<file path="src/rtl/wb_sequencer_pkg.sv">
// Shared constants and the writeback entry payload for the writeback sequencer.
//   FIFO_DEPTH : entries in the writeback buffer
//   ADDR_W     : register-address width
//   DATA_W     : register data width
//   wb_entry_t : {rd, data, is_load} as held in the writeback buffer
package wb_sequencer_pkg;

  localparam int unsigned FIFO_DEPTH = 2;
  localparam int unsigned ADDR_W     = 5;
  localparam int unsigned DATA_W     = 32;
  localparam int unsigned NUM_REGS   = 1 << ADDR_W;
  localparam int unsigned CNT_W      = $clog2(FIFO_DEPTH + 1);
  localparam int unsigned PTR_W      = $clog2(FIFO_DEPTH);

  typedef struct packed {
    logic [ADDR_W-1:0] rd;
    logic [DATA_W-1:0] data;
    logic              is_load;
  } wb_entry_t;

endpackage

</file>
<file path="src/rtl/wb_sequencer_if.sv">
// Writeback sequencer bus bundle.
//   ex_*    : ALU writeback request (valid/ready)
//   mem_*   : load writeback request (valid/ready)
//   issue_* : load issue notification, marks rd pending
//   wb_en   : drain enable
//   rs1/rs2/stall : decode-stage hazard query
//   rf_*    : register-file write port (address, data, enable)
// master = requester/decode side, slave = sequencer.
interface wb_sequencer_if;
  import wb_sequencer_pkg::*;

  logic              ex_valid;
  logic [ADDR_W-1:0] ex_rd;
  logic [DATA_W-1:0] ex_data;
  logic              ex_ready;

  logic              mem_valid;
  logic [ADDR_W-1:0] mem_rd;
  logic [DATA_W-1:0] mem_data;
  logic              mem_ready;

  logic              issue_valid;
  logic [ADDR_W-1:0] issue_rd;

  logic              wb_en;

  logic [ADDR_W-1:0] rs1;
  logic [ADDR_W-1:0] rs2;
  logic              stall;

  logic [ADDR_W-1:0] rf_write;
  logic [DATA_W-1:0] rf_data;
  logic              rf_RW;

  modport master (
    output ex_valid, ex_rd, ex_data, mem_valid, mem_rd, mem_data,
    output issue_valid, issue_rd, wb_en, rs1, rs2,
    input  ex_ready, mem_ready, stall, rf_write, rf_data, rf_RW
  );

  modport slave (
    input  ex_valid, ex_rd, ex_data, mem_valid, mem_rd, mem_data,
    input  issue_valid, issue_rd, wb_en, rs1, rs2,
    output ex_ready, mem_ready, stall, rf_write, rf_data, rf_RW
  );

endinterface

</file>
<file path="src/rtl/wb_fifo.sv">
// Small shift-style writeback buffer; slot 0 is always the head.
//   clk, rst     : clock, synchronous active-low reset
//   push, din    : write an entry (ignored when full)
//   pop          : drop the head (ignored when empty)
//   head         : current head entry
//   entries      : all slots, qualified by entry_valid (for hazard checks)
//   full, empty, count : occupancy
module wb_fifo
  import wb_sequencer_pkg::*;
(
  input  logic                            clk,
  input  logic                            rst,
  input  logic                            push,
  input  wb_entry_t                       din,
  input  logic                            pop,
  output wb_entry_t                       head,
  output wb_entry_t [FIFO_DEPTH-1:0]      entries,
  output logic      [FIFO_DEPTH-1:0]      entry_valid,
  output logic                            full,
  output logic                            empty,
  output logic      [CNT_W-1:0]           count
);

  wb_entry_t [FIFO_DEPTH-1:0] slots, slots_n;
  logic      [CNT_W-1:0]      count_n;
  logic                       push_ok, pop_ok;
  logic      [PTR_W-1:0]      wr_idx;

  assign full    = (count == CNT_W'(FIFO_DEPTH));
  assign empty   = (count == '0);
  assign head    = slots[0];
  assign entries = slots;

  always_comb begin
    for (int i = 0; i < FIFO_DEPTH; i++) begin
      entry_valid[i] = (count > CNT_W'(i));
    end
  end

  // Pop shifts toward slot 0; the push lands after the surviving entries.
  always_comb begin
    slots_n = slots;
    push_ok = push & ~full;
    pop_ok  = pop & ~empty;
    wr_idx  = pop_ok ? PTR_W'(count - CNT_W'(1)) : PTR_W'(count);
    if (pop_ok) begin
      for (int i = 0; i < FIFO_DEPTH - 1; i++) begin
        slots_n[i] = slots[i+1];
      end
    end
    if (push_ok) begin
      slots_n[wr_idx] = din;
    end
    count_n = count + CNT_W'(push_ok) - CNT_W'(pop_ok);
  end

  always_ff @(posedge clk) begin
    if (!rst) begin
      slots <= '0;
      count <= '0;
    end else begin
      slots <= slots_n;
      count <= count_n;
    end
  end

endmodule

</file>
<file path="src/rtl/wb_sequencer.sv">
// Writeback sequencer: arbitrates ALU and load writebacks into a small buffer,
// drains it to the register file, and tracks pending loads for hazard stalls.
//   clk, rst : clock, synchronous active-low reset
//   bus      : wb_sequencer_if.slave (requests, drain enable, hazard query, rf port)
module wb_sequencer
  import wb_sequencer_pkg::*;
(
  input  logic           clk,
  input  logic           rst,
  wb_sequencer_if.slave  bus
);

  wb_entry_t                  push_entry;
  wb_entry_t                  head;
  wb_entry_t [FIFO_DEPTH-1:0] entries;
  logic      [FIFO_DEPTH-1:0] entry_valid;
  logic                       full, empty;
  logic      [CNT_W-1:0]      count;
  logic                       mem_fire, ex_fire, push, pop;

  logic [NUM_REGS-1:0] busy, busy_n;
  logic [ADDR_W-1:0]   rf_write_q;
  logic [DATA_W-1:0]   rf_data_q;
  logic                rf_we_q;
  logic                rs1_hit, rs2_hit;

  // Loads have priority; only one request is taken per cycle.
  assign bus.mem_ready = ~full;
  assign bus.ex_ready  = ~full & ~bus.mem_valid;
  assign mem_fire      = bus.mem_valid & bus.mem_ready;
  assign ex_fire       = bus.ex_valid & bus.ex_ready;

  always_comb begin
    push_entry = '0;
    if (mem_fire) begin
      push_entry = '{rd: bus.mem_rd, data: bus.mem_data, is_load: 1'b1};
    end else begin
      push_entry = '{rd: bus.ex_rd, data: bus.ex_data, is_load: 1'b0};
    end
  end

  // Writes to x0 complete the handshake but are never buffered.
  assign push = (mem_fire | ex_fire) & (push_entry.rd != '0);
  assign pop  = bus.wb_en & ~empty;

  wb_fifo u_fifo (
    .clk         (clk),
    .rst         (rst),
    .push        (push),
    .din         (push_entry),
    .pop         (pop),
    .head        (head),
    .entries     (entries),
    .entry_valid (entry_valid),
    .full        (full),
    .empty       (empty),
    .count       (count)
  );

  // Register-file write port: one-cycle enable per pop, address/data hold otherwise.
  always_ff @(posedge clk) begin
    if (!rst) begin
      rf_we_q    <= 1'b0;
      rf_write_q <= '0;
      rf_data_q  <= '0;
    end else begin
      rf_we_q <= pop;
      if (pop) begin
        rf_write_q <= head.rd;
        rf_data_q  <= head.data;
      end
    end
  end

  assign bus.rf_RW    = rf_we_q;
  assign bus.rf_write = rf_write_q;
  assign bus.rf_data  = rf_data_q;

  // Pending-load scoreboard; a new issue to the same rd outranks the retiring load.
  always_comb begin
    busy_n = busy;
    if (pop && head.is_load) begin
      busy_n[head.rd] = 1'b0;
    end
    if (bus.issue_valid && (bus.issue_rd != '0)) begin
      busy_n[bus.issue_rd] = 1'b1;
    end
    busy_n[0] = 1'b0;
  end

  always_ff @(posedge clk) begin
    if (!rst) begin
      busy <= '0;
    end else begin
      busy <= busy_n;
    end
  end

  // Hazard: pending load or an unwritten buffered value; the rf port itself is not a hazard.
  always_comb begin
    rs1_hit = (bus.rs1 != '0) && busy[bus.rs1];
    rs2_hit = (bus.rs2 != '0) && busy[bus.rs2];
    for (int i = 0; i < FIFO_DEPTH; i++) begin
      if (entry_valid[i]) begin
        if ((bus.rs1 != '0) && (entries[i].rd == bus.rs1)) rs1_hit = 1'b1;
        if ((bus.rs2 != '0) && (entries[i].rd == bus.rs2)) rs2_hit = 1'b1;
      end
    end
  end

  assign bus.stall = rs1_hit | rs2_hit;

endmodule

</file>
<file path="src/flat_wrapper.sv">
// flat-port wrapper written by rule: the top's interface ports become plain ports
module wb_sequencer_flat import wb_sequencer_pkg::*;
  (clk, rst, bus_ex_valid, bus_ex_rd, bus_ex_data, bus_mem_valid, bus_mem_rd, bus_mem_data, bus_issue_valid, bus_issue_rd, bus_wb_en, bus_rs1, bus_rs2, bus_ex_ready, bus_mem_ready, bus_stall, bus_rf_write, bus_rf_data, bus_rf_RW);
  wb_sequencer_if bus_i ();
  input  logic clk;
  input  logic rst;
  input wire logic [$bits(bus_i.ex_valid)-1:0] bus_ex_valid;
  input wire logic [$bits(bus_i.ex_rd)-1:0] bus_ex_rd;
  input wire logic [$bits(bus_i.ex_data)-1:0] bus_ex_data;
  input wire logic [$bits(bus_i.mem_valid)-1:0] bus_mem_valid;
  input wire logic [$bits(bus_i.mem_rd)-1:0] bus_mem_rd;
  input wire logic [$bits(bus_i.mem_data)-1:0] bus_mem_data;
  input wire logic [$bits(bus_i.issue_valid)-1:0] bus_issue_valid;
  input wire logic [$bits(bus_i.issue_rd)-1:0] bus_issue_rd;
  input wire logic [$bits(bus_i.wb_en)-1:0] bus_wb_en;
  input wire logic [$bits(bus_i.rs1)-1:0] bus_rs1;
  input wire logic [$bits(bus_i.rs2)-1:0] bus_rs2;
  output wire logic [$bits(bus_i.ex_ready)-1:0] bus_ex_ready;
  output wire logic [$bits(bus_i.mem_ready)-1:0] bus_mem_ready;
  output wire logic [$bits(bus_i.stall)-1:0] bus_stall;
  output wire logic [$bits(bus_i.rf_write)-1:0] bus_rf_write;
  output wire logic [$bits(bus_i.rf_data)-1:0] bus_rf_data;
  output wire logic [$bits(bus_i.rf_RW)-1:0] bus_rf_RW;
  assign bus_i.ex_valid = bus_ex_valid;
  assign bus_i.ex_rd = bus_ex_rd;
  assign bus_i.ex_data = bus_ex_data;
  assign bus_i.mem_valid = bus_mem_valid;
  assign bus_i.mem_rd = bus_mem_rd;
  assign bus_i.mem_data = bus_mem_data;
  assign bus_i.issue_valid = bus_issue_valid;
  assign bus_i.issue_rd = bus_issue_rd;
  assign bus_i.wb_en = bus_wb_en;
  assign bus_i.rs1 = bus_rs1;
  assign bus_i.rs2 = bus_rs2;
  assign bus_ex_ready = bus_i.ex_ready;
  assign bus_mem_ready = bus_i.mem_ready;
  assign bus_stall = bus_i.stall;
  assign bus_rf_write = bus_i.rf_write;
  assign bus_rf_data = bus_i.rf_data;
  assign bus_rf_RW = bus_i.rf_RW;
  wb_sequencer u_core (.clk(clk), .rst(rst), .bus(bus_i));
endmodule
</file>
<file path="config.mk">
export PLATFORM = ihp-sg13g2
export DESIGN_NAME = wb_sequencer_flat
export DESIGN_NICKNAME = d
export VERILOG_FILES = /design/src/rtl/wb_sequencer_pkg.sv /design/src/rtl/wb_sequencer_if.sv /design/src/rtl/wb_fifo.sv /design/src/rtl/wb_sequencer.sv /design/src/flat_wrapper.sv
export SDC_FILE = /design/constraint.sdc
export NUM_CORES = 1
export LEC_CHECK = 0
export BUFFER_PORTS_ARGS = -buffer_cell sg13g2_buf_2
export CORE_MARGIN = 18
export CORE_UTILIZATION = 58
export CTS_CLUSTER_SIZE = 8
export DETAILED_ROUTE_END_ITERATION = 12
export PLACE_DENSITY = 0.88
export SLEW_MARGIN = 20
export SYNTH_ARGS = -nofsm -noshare
export SYNTH_HDL_FRONTEND = slang
export SYNTH_SLANG_ARGS = --single-unit
</file>
<file path="constraint.sdc">
create_clock -name clk -period 1.6 [get_ports clk]
set_input_delay 0.08 -clock clk [delete_from_list [all_inputs] [get_ports clk]]
set_output_delay 0.08 -clock clk [all_outputs]
set_load 0.005 [all_outputs]
</file>
# Yosys cells after proc, flatten, opt, wreduce, memory -nomap -nowiden
# Cells that the tools add are included.
[op_classes] add_sub_neg=3 n_mul=0 div_mod_pow=0 order_cmp=10 n_eq_ne=5 shifts=0 n_mux=25 bitwise=15 n_reduce_logical=16
[ops] operator="38-bit two-way mux" n=4
[ops] operator="76-bit bitwise mux" n=1
[ops] operator="32-bit two-way mux" n=2
[ops] operator="38-bit demux with 1-bit select" n=1
[ops] operator="32-bit bitwise AND" n=1
[ops] operator="32-bit NOT" n=1
[ops] operator="32-bit bitwise OR" n=1
[ops] operator="5-bit by 6-bit < comparator with 1-bit output, second input constant" n=4
[ops] operator="5-bit equality test" n=4
[ops] operator="5-bit nonzero test" n=4
[ops] operator="1-bit two-way mux" n=13
[ops] operator="1-bit logical AND" n=11
[ops] operator="1-bit binary-select mux with 5-bit select" n=2
[ops] operator="1-bit demux with 5-bit select" n=2
[ops] operator="5-bit by 1-bit >= comparator with 1-bit output, second input constant" n=2
[ops] operator="1-bit bitwise AND" n=7
[ops] operator="2-bit by 1-bit > comparator with 1-bit output, second input constant" n=2
[ops] operator="1-bit NOT" n=3
[ops] operator="2-bit by 1-bit adder with 2-bit output" n=1
[ops] operator="2-bit equality test, second input constant" n=1
[ops] operator="2-bit logical NOT" n=1
[ops] operator="1-bit by 2-bit < comparator with 1-bit output, second input constant" n=1
[ops] operator="1-bit bitwise OR" n=2
[ops] operator="2-bit by 1-bit subtractor with 2-bit output" n=1
[ops] operator="other kinds (2)" n=2
[word_totals] regBits=148 latchBits=0 ramBits=0 romBits=0 memories=0

# Logic depth before layout (Yosys ltp)
# Gate-level depths: netlist of run 1.
[depth] depth_word=11 ltp_mapped=12

# Hierarchy
# From an unflattened synthesis of run 1, not the netlist that was laid out.
[unflattened] cells_unflattened=823 area_unflattened_um2=15089.2
[modules_own_cells] mod="wb_sequencer" n_inst=1 cells_per_inst=427 area_per_inst_um2=8062.0 seq_area_each_um2=3380.2
[modules_own_cells] mod="wb_fifo" n_inst=1 cells_per_inst=396 area_per_inst_um2=7027.2 seq_area_each_um2=3821.1

# Worst setup path before layout of run 1
# Ideal clock, no wire load.
[synth_timing] kind="register to register" from="register u_core.u_fifo.count[1]" to="register u_core.u_fifo.slots, in the netlist u_core.u_fifo.entries[36]" setup_time_ps=130 arrival_time_ps=1178 path_slack_ps=292 stages_incl_launch_ff=13 path_buffers=5 synth_period_minus_slack_ps=1308 cell_sequence="dfrbpq_1 -> buf_8 -> nor2b_2 -> inv_4 -> mux2_1 -> a22oi_1 -> buf_2 -> o21ai_1 -> buf_4 -> buf_8 -> buf_4 -> nor2_1 -> nor3_1"
[synth_rtl] element="from (decl)" line="wb_fifo.sv:21" source="output logic [CNT_W-1:0] count"
[synth_rtl] element="from (signal assigned)" line="wb_fifo.sv:63" source="count <= count_n;"
[synth_rtl] element="2-bit equality test (*)" line="wb_fifo.sv:29" source="assign full = (count == CNT_W'(FIFO_DEPTH));"
[synth_rtl] element="1-bit NOT (*)" line="wb_sequencer.sv:28" source="assign bus.mem_ready = ~full;"
[synth_rtl] element="named net bus_mem_ready" line="flat_wrapper.sv:19" source="output wire logic [$bits(bus_i.mem_ready)-1:0] bus_mem_ready;"
[synth_rtl] element="1-bit bitwise AND (on tied branches)" line="wb_sequencer.sv:30, wb_sequencer.sv:29"
[synth_rtl] element="38-bit two-way mux / 1-bit bitwise AND (equally long branches)" line="wb_sequencer.sv:35, wb_sequencer.sv:31"
[synth_rtl] element="5-bit nonzero test / 1-bit bitwise OR (equally long branches)" line="wb_sequencer.sv:43" source="assign push = (mem_fire | ex_fire) & (push_entry.rd != '0);"
[synth_rtl] element="1-bit bitwise AND" line="wb_sequencer.sv:43"
[synth_rtl] element="1-bit bitwise AND" line="wb_fifo.sv:43" source="push_ok = push & ~full;"
[synth_rtl] element="38-bit two-way mux (*)" line="wb_fifo.sv:51" source="if (push_ok) begin"
[synth_rtl] element="to (signal assigned)" line="wb_fifo.sv:62" source="slots <= slots_n;"
[synth_rtl] element="to (decl)" line="wb_fifo.sv:24" source="wb_entry_t [FIFO_DEPTH-1:0] slots, slots_n;"
# The timed path passes the listed nets; every way through them passes the cells marked *.
# A chain may end at the register's enable or synchronous reset.

# Worst setup path in the final report of run 1
[layout_timing] from="register u_core.u_fifo.count[1]" to="register u_core.u_fifo.slots, in the netlist u_core.u_fifo.entries[18]"
[layout_via] elab_chain_len=11
[layout_rtl] element="2-bit logical NOT" line="wb_fifo.sv:30" source="assign empty = (count == '0);"
[layout_rtl] element="1-bit NOT" line="wb_fifo.sv:44, wb_sequencer.sv:44"
[layout_rtl] element="1-bit bitwise AND" line="wb_sequencer.sv:44" source="assign pop = bus.wb_en & ~empty;"
[layout_rtl] element="1-bit bitwise AND" line="wb_fifo.sv:44" source="pop_ok = pop & ~empty;"
[layout_rtl] element="1-bit two-way mux" line="wb_fifo.sv:45" source="wr_idx = pop_ok ? PTR_W'(count - CNT_W'(1)) : PTR_W'(count);"
[layout_rtl] element="1-bit by 2-bit < comparator with 1-bit output (implied by the code) / 1-bit >= comparator (equally long branches)" line="wb_fifo.sv:52" source="slots_n[wr_idx] = din;"
[layout_rtl] element="1-bit logical AND (implied by the code)" line="wb_fifo.sv:52"
[layout_rtl] element="38-bit two-way mux (implied by the code)" line="wb_fifo.sv:52"
[layout_rtl] element="38-bit demux with 1-bit select" line="wb_fifo.sv:52"
[layout_rtl] element="76-bit bitwise mux" line="wb_fifo.sv:52"
[layout_rtl] element="38-bit two-way mux (*)" line="wb_fifo.sv:51"
# Mark *: on every way between the ends. The rest lies on a longest branch, timed or not.

==> flow_summary.ini, run 1 <==
[drt]
first_pass_iters = 5
wl_metal4_mm = 1.647
dr_wl_metal3_mm = 13.15
drc = 0
routedWlPerCell_um = 26.23
final_antenna_net_count = 0
vias = 7142
drtIter0Drc = 448
via_per_inst = 5.898
postRouteWirelength_mm = 31.77
wl_metal2_mm = 16.94

[place]
gp_congestion = 0.5642
detailed_place_hpwl_mm = 23.53
dpl_cell_area_um2 = 17440
pre_cts_slack_ns = 0.02059
port_buffers = 135

[yosys]
synth_commonest_cells = dfrbpq_1, mux2_1, nor2_1
yosysTopAreaCell = dfrbpq_1
synth_most_common_cell = dfrbpq_1
synth_top_area_share = 0.4765
syn_area_um2 = 15120
synthCells = 854
synth.avg_cell_area_um2 = 17.70
yosysSeqAreaShare = 0.4765
synth.ff_latch_count = 147
yosysWarnings = 1
synth_area_leaders = dfrbpq_1, mux2_1, nor2_1
ys.flop_type = dfrbpq_1
synth_cell_types = 31

[global_routing]
grt_max_degree = 17
grt_pass1_wl_mm = 50.05
antenna_found_initial = 0
grt-ovfl-total = 0
grt_usage = 0.1099
grt_pass1_vias = 7315

[power_and_ir_drop]
leakage_nw = 546.2
power-per-cell-area_nw_per_um2 = 564.0
clkPwrFrac = 0.399
peakVddDrop_mv = 6.616
swShare = 0.1825
power_frac_seq = 0.496
p_comb_frac = 0.104
power.internal_mw = 8.805
switchingPower_mw = 1.966

[clock_network]
cts.sink_count = 147
cts-buffers-inserted = 49
path_clk_slew_ns = 0.03
clk_latency_ns = 0.37
cts.htree.levels = 5
tritoncts = done
clk_path_buf_depth = 3
root_buffer = buf_8

[layout]
final_cell_area_um2 = 19100
n_antenna_cell = 0
area.growth.synth_to_final_pct = 26.34
final_util = 0.7480
drive_gt1_frac = 0.1924
nets = 1295

[sta]
tightest_slew_ns = 0.4573
final-max-slew-violation-count = 0
final_critical_path_setup_slack_ns = 0.08608
skew_ns = 0.006905
fanout_violations = 1
setup_viol = 0
timing.hold.ws_ns = 0.02475
tns_ns = 0
slew_headroom = 0.8176
hold_viol = 0
finalWorstPathRequiredPeriod_ns = 1.514
timing.final.crit_share = 0.9462
fmax_mhz = 660.5

[run_status]
failed_checks = max-fanout violations
status = complete, but fails checks

[floorplanning]
fp-row-count = 42
die_h_um = 197.4
coreArea_um2 = 25530
n_tap_cell = 0
initial_utilization = 0.5921
die_x_um = 197.4
ioPinCount = 136
die_area_um2 = 38980

[setup_path]
cp_max_fo = 8
critPathKind = register to register
critPathCaptureType = register
r2r_cells = 9
worst_ep_required_time_ns = 1.84
critPathLaunchType = register
cp_data_arrival_time_ns = 1.75

[hold_path]
hold_depth = 4
holdCritPathClass = input port to register

[run]
cap_violations = 0
## final timing paths
| check | end | start | slack (ns) |
|---|---|---|---|
| max | u_core.u_fifo.entries[18] | u_core.u_fifo.count[1] | 0.09 |
| min | u_core.u_fifo.entries[50] | bus_mem_data[11] | 0.02 |
| max reg2reg | u_core.u_fifo.entries[18] | u_core.u_fifo.count[1] | 0.09 |
| min reg2reg | u_core.u_fifo.entries[41] | u_core.u_fifo.entries[41] | 0.30 |
## state kept, by name, indices dropped and copies added (netlist names)
register               cells
u_core.bus.rf_RW           1
u_core.bus.rf_data        32
u_core.bus.rf_write        5
u_core.busy               31
u_core.u_fifo.count        2
u_core.u_fifo.entries     76
## logic make-up after synthesis
kind of cell,after synthesis,synth area share
xor gates and xnor gates,20,0.01921
other,1,0.0004802
AOI/OAI and AO/OA,92,0.06077
DFF,147,0.4765
muxes,136,0.1778
buffers and inverters,83,0.04922
and+or+nand+nor,375,0.2161
## worst max-delay path, stage by stage, from the launching register on
cell and delay, ns:
dfrbpq_2 0.22, nor2b_2 0.17, inv_4 0.06, mux2_1 0.13
a22oi_1 0.09, o21ai_1 0.12, buf_1 0.19, buf_2 0.17
nor2b_1 0.18, nor3_2 0.06
## power groups by stage
stage | registers (mW) | clock network [mW] | logic [mW]
final | 5.35 | 4.30 | 1.12
after global routing | 5.36 | 4.53 | 1.22
after CTS | 5.35 | 4.33 | 1.10
after detailed placement | 5.38 | 0 | 1.07
after global placement | 5.37 | 0 | 1.04
after floorplan | 5.33 | 0 | 0.824
## area by class of cell
cell class | count | area (µm²)
Inverter | 9 | 54.43
Sequential cell | 147 | 7205
Timing Repair Buffer | 223 | 2012
Clock inverter | 13 | 70.76
Fill cell | 1041 | 6432
Tie cell | 147 | 1067
Clock buffer | 49 | 1504
Multi-Input combinational cell | 623 | 7183
## cell usage in the layout (no fill, tap or decap), types with 11 or more instances in the layout
| cell type | synthesis | routed |
|---|---|---|
| buf_1 | 46 | 64 |
| nand2b_1 | 44 | 44 |
| tiehi | 1 | 147 |
| buf_16 | 0 | 16 |
| nor3_1 | 38 | 38 |
| a22oi_1 | 36 | 36 |
| mux4_1 | 11 | 11 |
| inv_1 | 8 | 21 |
| nand3_1 | 16 | 16 |
| dfrbpq_1 | 147 | 145 |
| nor2_1 | 80 | 79 |
| nand2_1 | 66 | 66 |
| buf_8 | 4 | 37 |
| buf_2 | 16 | 147 |
| xor2_1 | 14 | 14 |
| and2_1 | 42 | 42 |
| a21oi_1 | 45 | 44 |
| nor2_2 | 10 | 11 |
| nor2b_1 | 49 | 49 |
| mux2_1 | 125 | 125 |
## per-stage QoR
| step | total power, mW | instances |
|---|---|---|
| 2_1_floorplan | 6.158 | 1000 |
| 3_3_place_gp | 6.416 | 1145 |
| 3_5_place_dp | 6.455 | 1145 |
| 4_1_cts | 10.77 | 1210 |
| 5_1_grt | 11.11 | 1211 |
| 6_report | 10.77 | 1211 |
## timing repair
action	CTS	global route
resized for setup	0	10
setup endpoints to repair	6	60
setup buffers	1	1
endpoints found under the hold margin	4	0
cloned	0	0
hold buffers	2	0
pin swaps	0	1
## metal layers
layer	track usage	part of all wire
Metal4	0.002621	0.052
Metal3	0.1616	0.41
Metal5	0	0.00082
Metal2	0.2903	0.53
(Power assumes the default switching activity.)
==> run 2, diff against run 1 <==
--- a/config.mk
+++ b/config.mk
@@ -6,11 +6,11 @@
 export NUM_CORES = 1
 export LEC_CHECK = 0
 export BUFFER_PORTS_ARGS = -buffer_cell sg13g2_buf_2
-export CORE_MARGIN = 18
 export CORE_UTILIZATION = 58
 export CTS_CLUSTER_SIZE = 8
 export DETAILED_ROUTE_END_ITERATION = 12
 export PLACE_DENSITY = 0.88
+export RECOVER_POWER = 100
 export SLEW_MARGIN = 20
 export SYNTH_ARGS = -nofsm -noshare
 export SYNTH_HDL_FRONTEND = slang
==> constraint.sdc (replaced) <==
create_clock -name clk -period 1.49 [get_ports clk]
set_input_delay 0.0745 -clock clk [delete_from_list [all_inputs] [get_ports clk]]
set_output_delay 0.0745 -clock clk [all_outputs]
set_load 0.005 [all_outputs]
==> run 2 against run 1 <==
Net effect:
- the flow still finishes with violations (max-fanout violations)
- flip-flop and latch count unchanged
- die area decreased by 1.0%
- via count about the same
- clock power increased by 6.5%
- largest cell class unchanged
- largest power group unchanged
- highest routed layer unchanged
==> flow_summary.ini, run 2 (synthesis gave the netlist of run 1 again) <==
[run_status]
status = complete, but fails checks
failed_checks = max-fanout violations

[setup_path]
cp_data_arrival_time_ns = 1.72
r2r_cells = 9
worst_ep_required_time_ns = 1.73
timing.rr.start = u_core.u_fifo.count[1]
crit_chain = nor2b_2 -> inv_4 -> mux2_1 -> a22oi_1 -> o21ai_1 -> buf_4 -> buf_1 -> nor2b_1 -> nor3_1
reg2reg_to = u_core.u_fifo.entries[5]
critPathCaptureType = register
critPathKind = register to register
worst_path_max_delay_cell = nor2b_2
critPathLaunchType = register
cp_slowest_stage_delay_ns = 0.21
ff2ff_setup_slack_ns = 0.009
cp_max_fo = 8

[run]
cap_violations = 0

[floorplanning]
fp-row-count = 42
n_tap_cell = 0
ioPinCount = 136
die_x_um = 196.4
initial_utilization = 0.5921
die_h_um = 196.4
coreArea_um2 = 25530
die_area_um2 = 38590

[drt]
final_antenna_net_count = 0
drc = 0
postRouteWirelength_mm = 31.46
via_per_inst = 5.808
vias = 7138
routedWlPerCell_um = 25.60
drtIter0Drc = 466
first_pass_iters = 4

[hold_path]
holdCritPathClass = input port to register
min_from = bus_ex_data[11]
holdPathEnd = u_core.u_fifo.entries[50]
hold_depth = 4

[global_routing]
grt_pass1_wl_mm = 48.23
grt-ovfl-total = 0
antenna_found_initial = 0
grt_usage = 0.1061
grt_max_degree = 17
grt_pass1_vias = 7371

[place]
gp_congestion = 0.5697
pre_cts_slack_ns = 0.01818
detailed_place_hpwl_mm = 22.55
port_buffers = 135

[layout]
n_antenna_cell = 0
layout_commonest_cell = tiehi
fillers = 1015
drive_gt1_frac = 0.1733
final_cell_mix = tiehi, dfrbpq_1, mux2_1, buf_2, buf_1
largest_register_ffs = 76
multi_input_area_um2 = 7219
area.growth.synth_to_final_pct = 27.19
nets = 1313
register_area_um2 = 7220

[sta]
hold_viol = 0
fmax_mhz = 675.3
final_critical_path_setup_slack_ns = 0.009240
skew_ns = 0.003553
setup_viol = 0
fanout_violations = 1
timing.hold.ws_ns = 0.01935
slew_headroom = 0.8138
tightest_slew_ns = 0.4668
final-max-slew-violation-count = 0
finalWorstPathRequiredPeriod_ns = 1.481
timing.final.crit_share = 0.9938

[power_and_ir_drop]
p_comb_frac = 0.105
swShare = 0.1800
switchingPower_mw = 2.077
power-per-cell-area_nw_per_um2 = 600.2
clkPwrFrac = 0.397
power_frac_seq = 0.498
power_mw = 11.54
power.internal_mw = 9.461
peakVddDrop_mv = 17.28
leakage_nw = 542.9

[clock_network]
tritoncts = done
clk_latency_ns = 0.37
root_buffer = buf_8
path_clk_slew_ns = 0.03
cts-buffers-inserted = 49
clk_path_buf_depth = 3
cts.sink_count = 147
cts.htree.levels = 5
==> run 2: changes by cell type in the layout (fill, tap and decap cells not counted), moves of 4 or more <==
| cell | change |
|---|---|
| dlygate4sd3_1 | +8 |
| dfrbpq_2 | +8 |
| buf_4 | -4 |
| buf_2 | -26 |
| dfrbpq_1 | -8 |
| buf_1 | +43 |
==> run 2: worst max-delay path: cells and delay by family (launching register included) <==
kind	cells	cell delay [ns]
simple gates	3	0.43
buf+inv	3	0.41
flops	1	0.20
compound gates	2	0.17
mux	1	0.14
==> run 2: worst max path at each step <==
stage	start	end	slack [ns]	cells past startpoint
after global placement	u_core.u_fifo.count[0]	u_core.u_fifo.entries[1]	0.07	6
after global routing	u_core.u_fifo.count[1]	u_core.u_fifo.entries[5]	-0.04	9
after CTS	u_core.u_fifo.entries[72]	bus_stall	0.005	7
after detailed placement	u_core.u_fifo.count[0]	u_core.u_fifo.entries[1]	0.02	6
final	u_core.u_fifo.count[1]	u_core.u_fifo.entries[5]	0.009	9
after floorplan	u_core.u_fifo.count[1]	u_core.u_fifo.entries[36]	0.18	12
==> run 2: repair_timing <==
action,CTS,global route
gates resized for setup,1,32
cloned,0,0
hold endpoints to repair,10,0
endpoints found under the setup margin,1,85
hold buffers,10,0
pin swaps,0,9
setup buffers,0,14
==> run 2: final cells by class <==
cell class,instances,area share
Clock buffer,49,0.07824
Clock inverter,13,0.003681
Inverter,9,0.002831
Multi-Input combinational cell,623,0.3755
Sequential cell,147,0.3755
Tie cell,147,0.05549
Timing Repair Buffer,241,0.1087
==> run 2: stage by stage <==
stage	utilization	std cells	area [µm²]	TNS (ns)
finish	0.7531	1229	19230	0
global route	0.7531	1229	19230	-0.5291
CTS	0.7475	1215	19080	0
detailed placement	0.6790	1143	17330	0
global placement	0.6790	1143	17330	0
floorplan	-	1000	16180	0
==> run 2: routing by layer <==
metal | share of wire | wire, µm | track usage | vias to the layer above
Metal1 | - | - | - | 3635
Metal2 | 0.53 | 16710 | 0.2781 | 3247
Metal3 | 0.41 | 13020 | 0.1591 | 248
Metal4 | 0.054 | 1692 | 0.0004595 | 8
Metal5 | 0.0013 | 42 | 0 | -
==> run 2: power groups by stage <==
stage,registers (mW),logic (mW),clock network [mW]
4_1_cts,5.74,1.16,4.62
3_3_place_gp,5.78,1.09,0
3_5_place_dp,5.78,1.12,0
6_report,5.74,1.21,4.58
5_1_grt,5.76,1.32,4.80
2_1_floorplan,5.73,0.885,0
==> run 3, diff against run 2 <==
--- a/config.mk
+++ b/config.mk
@@ -6,6 +6,7 @@
 export NUM_CORES = 1
 export LEC_CHECK = 0
 export BUFFER_PORTS_ARGS = -buffer_cell sg13g2_buf_2
+export CORE_MARGIN = 20
 export CORE_UTILIZATION = 58
 export CTS_CLUSTER_SIZE = 8
 export DETAILED_ROUTE_END_ITERATION = 12
==> run 3 against run 2 <==
Net effect:
- the flow still finishes with violations (max-fanout violations)
- worst setup slack better by 0.041 ns
- utilization up 2.1 points
- cell area up 0.33%
==> flow_summary.ini, run 3 (synthesis gave the netlist of run 1 again) <==
[run_status]
status = complete, but fails checks
failed_checks = max-fanout violations

[floorplanning]
ioPinCount = 136
die_x_um = 201.4
initial_utilization = 0.6066
die_area_um2 = 40580
die_h_um = 201.4
n_tap_cell = 0
fp-row-count = 41
coreArea_um2 = 24920

[sta]
timing.final.crit_share = 0.9664
tightest_slew_ns = 0.4797
finalWorstPathRequiredPeriod_ns = 1.440
final_critical_path_setup_slack_ns = 0.05008
rsz0062_at_grt = yes
slew_headroom = 0.8087
fmax_mhz = 694.5
fanout_violations = 1
final-max-slew-violation-count = 0
skew_ns = 0.008703
hold_viol = 0
setup_viol = 0

[global_routing]
grt_pass1_vias = 7325
grt_usage = 0.1080
grt_pass1_wl_mm = 50.13
antenna_found_initial = 0
grt_max_degree = 17
grt-ovfl-total = 0

[power_and_ir_drop]
power-per-cell-area_nw_per_um2 = 601.6
power_mw = 11.60
peakVddDrop_mv = 33.04
leakage_nw = 505.9

[drt]
via_per_inst = 5.843
final_antenna_net_count = 0
postRouteWirelength_mm = 33.15
drtIter0Drc = 455
drc = 0
vias = 7205
routedWlPerCell_um = 26.89
first_pass_iters = 5

[run]
cap_violations = 0

[setup_path]
critPathCaptureType = primary output
critPathLaunchType = register
critPathKind = register to primary output
cp_max_fo = 4
worst_ep_required_time_ns = 1.42
cp_data_arrival_time_ns = 1.37

[clock_network]
cts.sink_count = 147
path_clk_slew_ns = 0.03
root_buffer = buf_8
cts-buffers-inserted = 49
clk_path_buf_depth = 3
tritoncts = done
clk_latency_ns = 0.37
cts.htree.levels = 5

[layout]
fillers = 950
drive_gt1_frac = 0.1687
final_cells = 1233
final_cell_mix = tiehi, dfrbpq_1, mux2_1, buf_2, buf_1
layout_commonest_cell = tiehi
nets = 1317
largest_register_ffs = 76
area.growth.synth_to_final_pct = 27.61
final_cell_area_um2 = 19290
n_antenna_cell = 0

[place]
dpl_cell_area_um2 = 17430
dpl.cell_count = 1149
port_buffers = 135
detailed_place_hpwl_mm = 23.54
pre_cts_slack_ns = -0.08884
gp_congestion = 0.5772

[hold_path]
holdCritPathClass = input port to register
-- run 3: path summary, 6_finish.rpt --
| check | startpoint | end | slack, ns | cells past startpoint |
|---|---|---|---|---|
| min | bus_mem_data[25] | u_core.u_fifo.entries[64] | 0.02 | 4 |
| min reg2reg | u_core.u_fifo.entries[63] | u_core.u_fifo.entries[63] | 0.30 | 2 |
| max reg2reg | u_core.u_fifo.count[1] | u_core.u_fifo.entries[74] | 0.07 | 8 |
| max | u_core.u_fifo.entries[73] | bus_stall | 0.05 | 8 |
-- run 3: cell type report --
| cell class | count | area, µm² | area share |
|---|---|---|---|
| Inverter | 9 | 54.43 | 0.002822 |
| Tie cell | 147 | 1067 | 0.05531 |
| Timing Repair Buffer | 245 | 2174 | 0.1127 |
| Sequential cell | 147 | 7218 | 0.3742 |
| Multi-Input combinational cell | 623 | 7201 | 0.3733 |
| Clock buffer | 49 | 1504 | 0.07798 |
| Clock inverter | 13 | 70.76 | 0.003669 |
-- run 3: stage by stage --
| stage | TNS, ns | util | hold slack [ns] |
|---|---|---|---|
| after floorplan | 0 | - | 0.1762 |
| after detailed placement | -0.3931 | 0.6993 | 0.2743 |
| after CTS | 0 | 0.7705 | 0.003908 |
| after global placement | 0 | 0.6990 | 0.2788 |
| after global routing | -0.1309 | 0.7740 | 0.004678 |
| final | 0 | 0.7740 | 0.02207 |
-- run 3: worst max-delay path, cell delays in order, from the launching register on --
cell and delay [ns]:
dfrbpq_2 0.19, buf_1 0.08, xor2_1 0.11, nor4_2 0.11
nand3_1 0.11, a221oi_1 0.18, nor2_1 0.08, nand4_1 0.05
buf_2 0.08
-- run 3: layer usage --
metal,vias up,GRT usage,routed length (µm)
Metal5,-,0,0
Metal4,0,0.001763,1707
Metal3,278,0.1590,13330
Metal2,3270,0.2855,18110
Metal1,3657,-,-
-- run 3: what timing repair did --
item / 4_1_cts / 5_1_grt
setup buffers: 2 / 10
hold buffers: 10 / 0
gates resized for setup: 7 / 26
pin swaps: 1 / 5
endpoints found under the setup margin: 12 / 52
endpoints found under the hold margin: 8 / 0
gates cloned: 0 / 0
-- run 3: power by group --
group	internal [mW]	switching (mW)	total (mW)
registers	5.64	0.103	5.74
clock network	3.21	1.41	4.62
logic	0.629	0.610	1.24
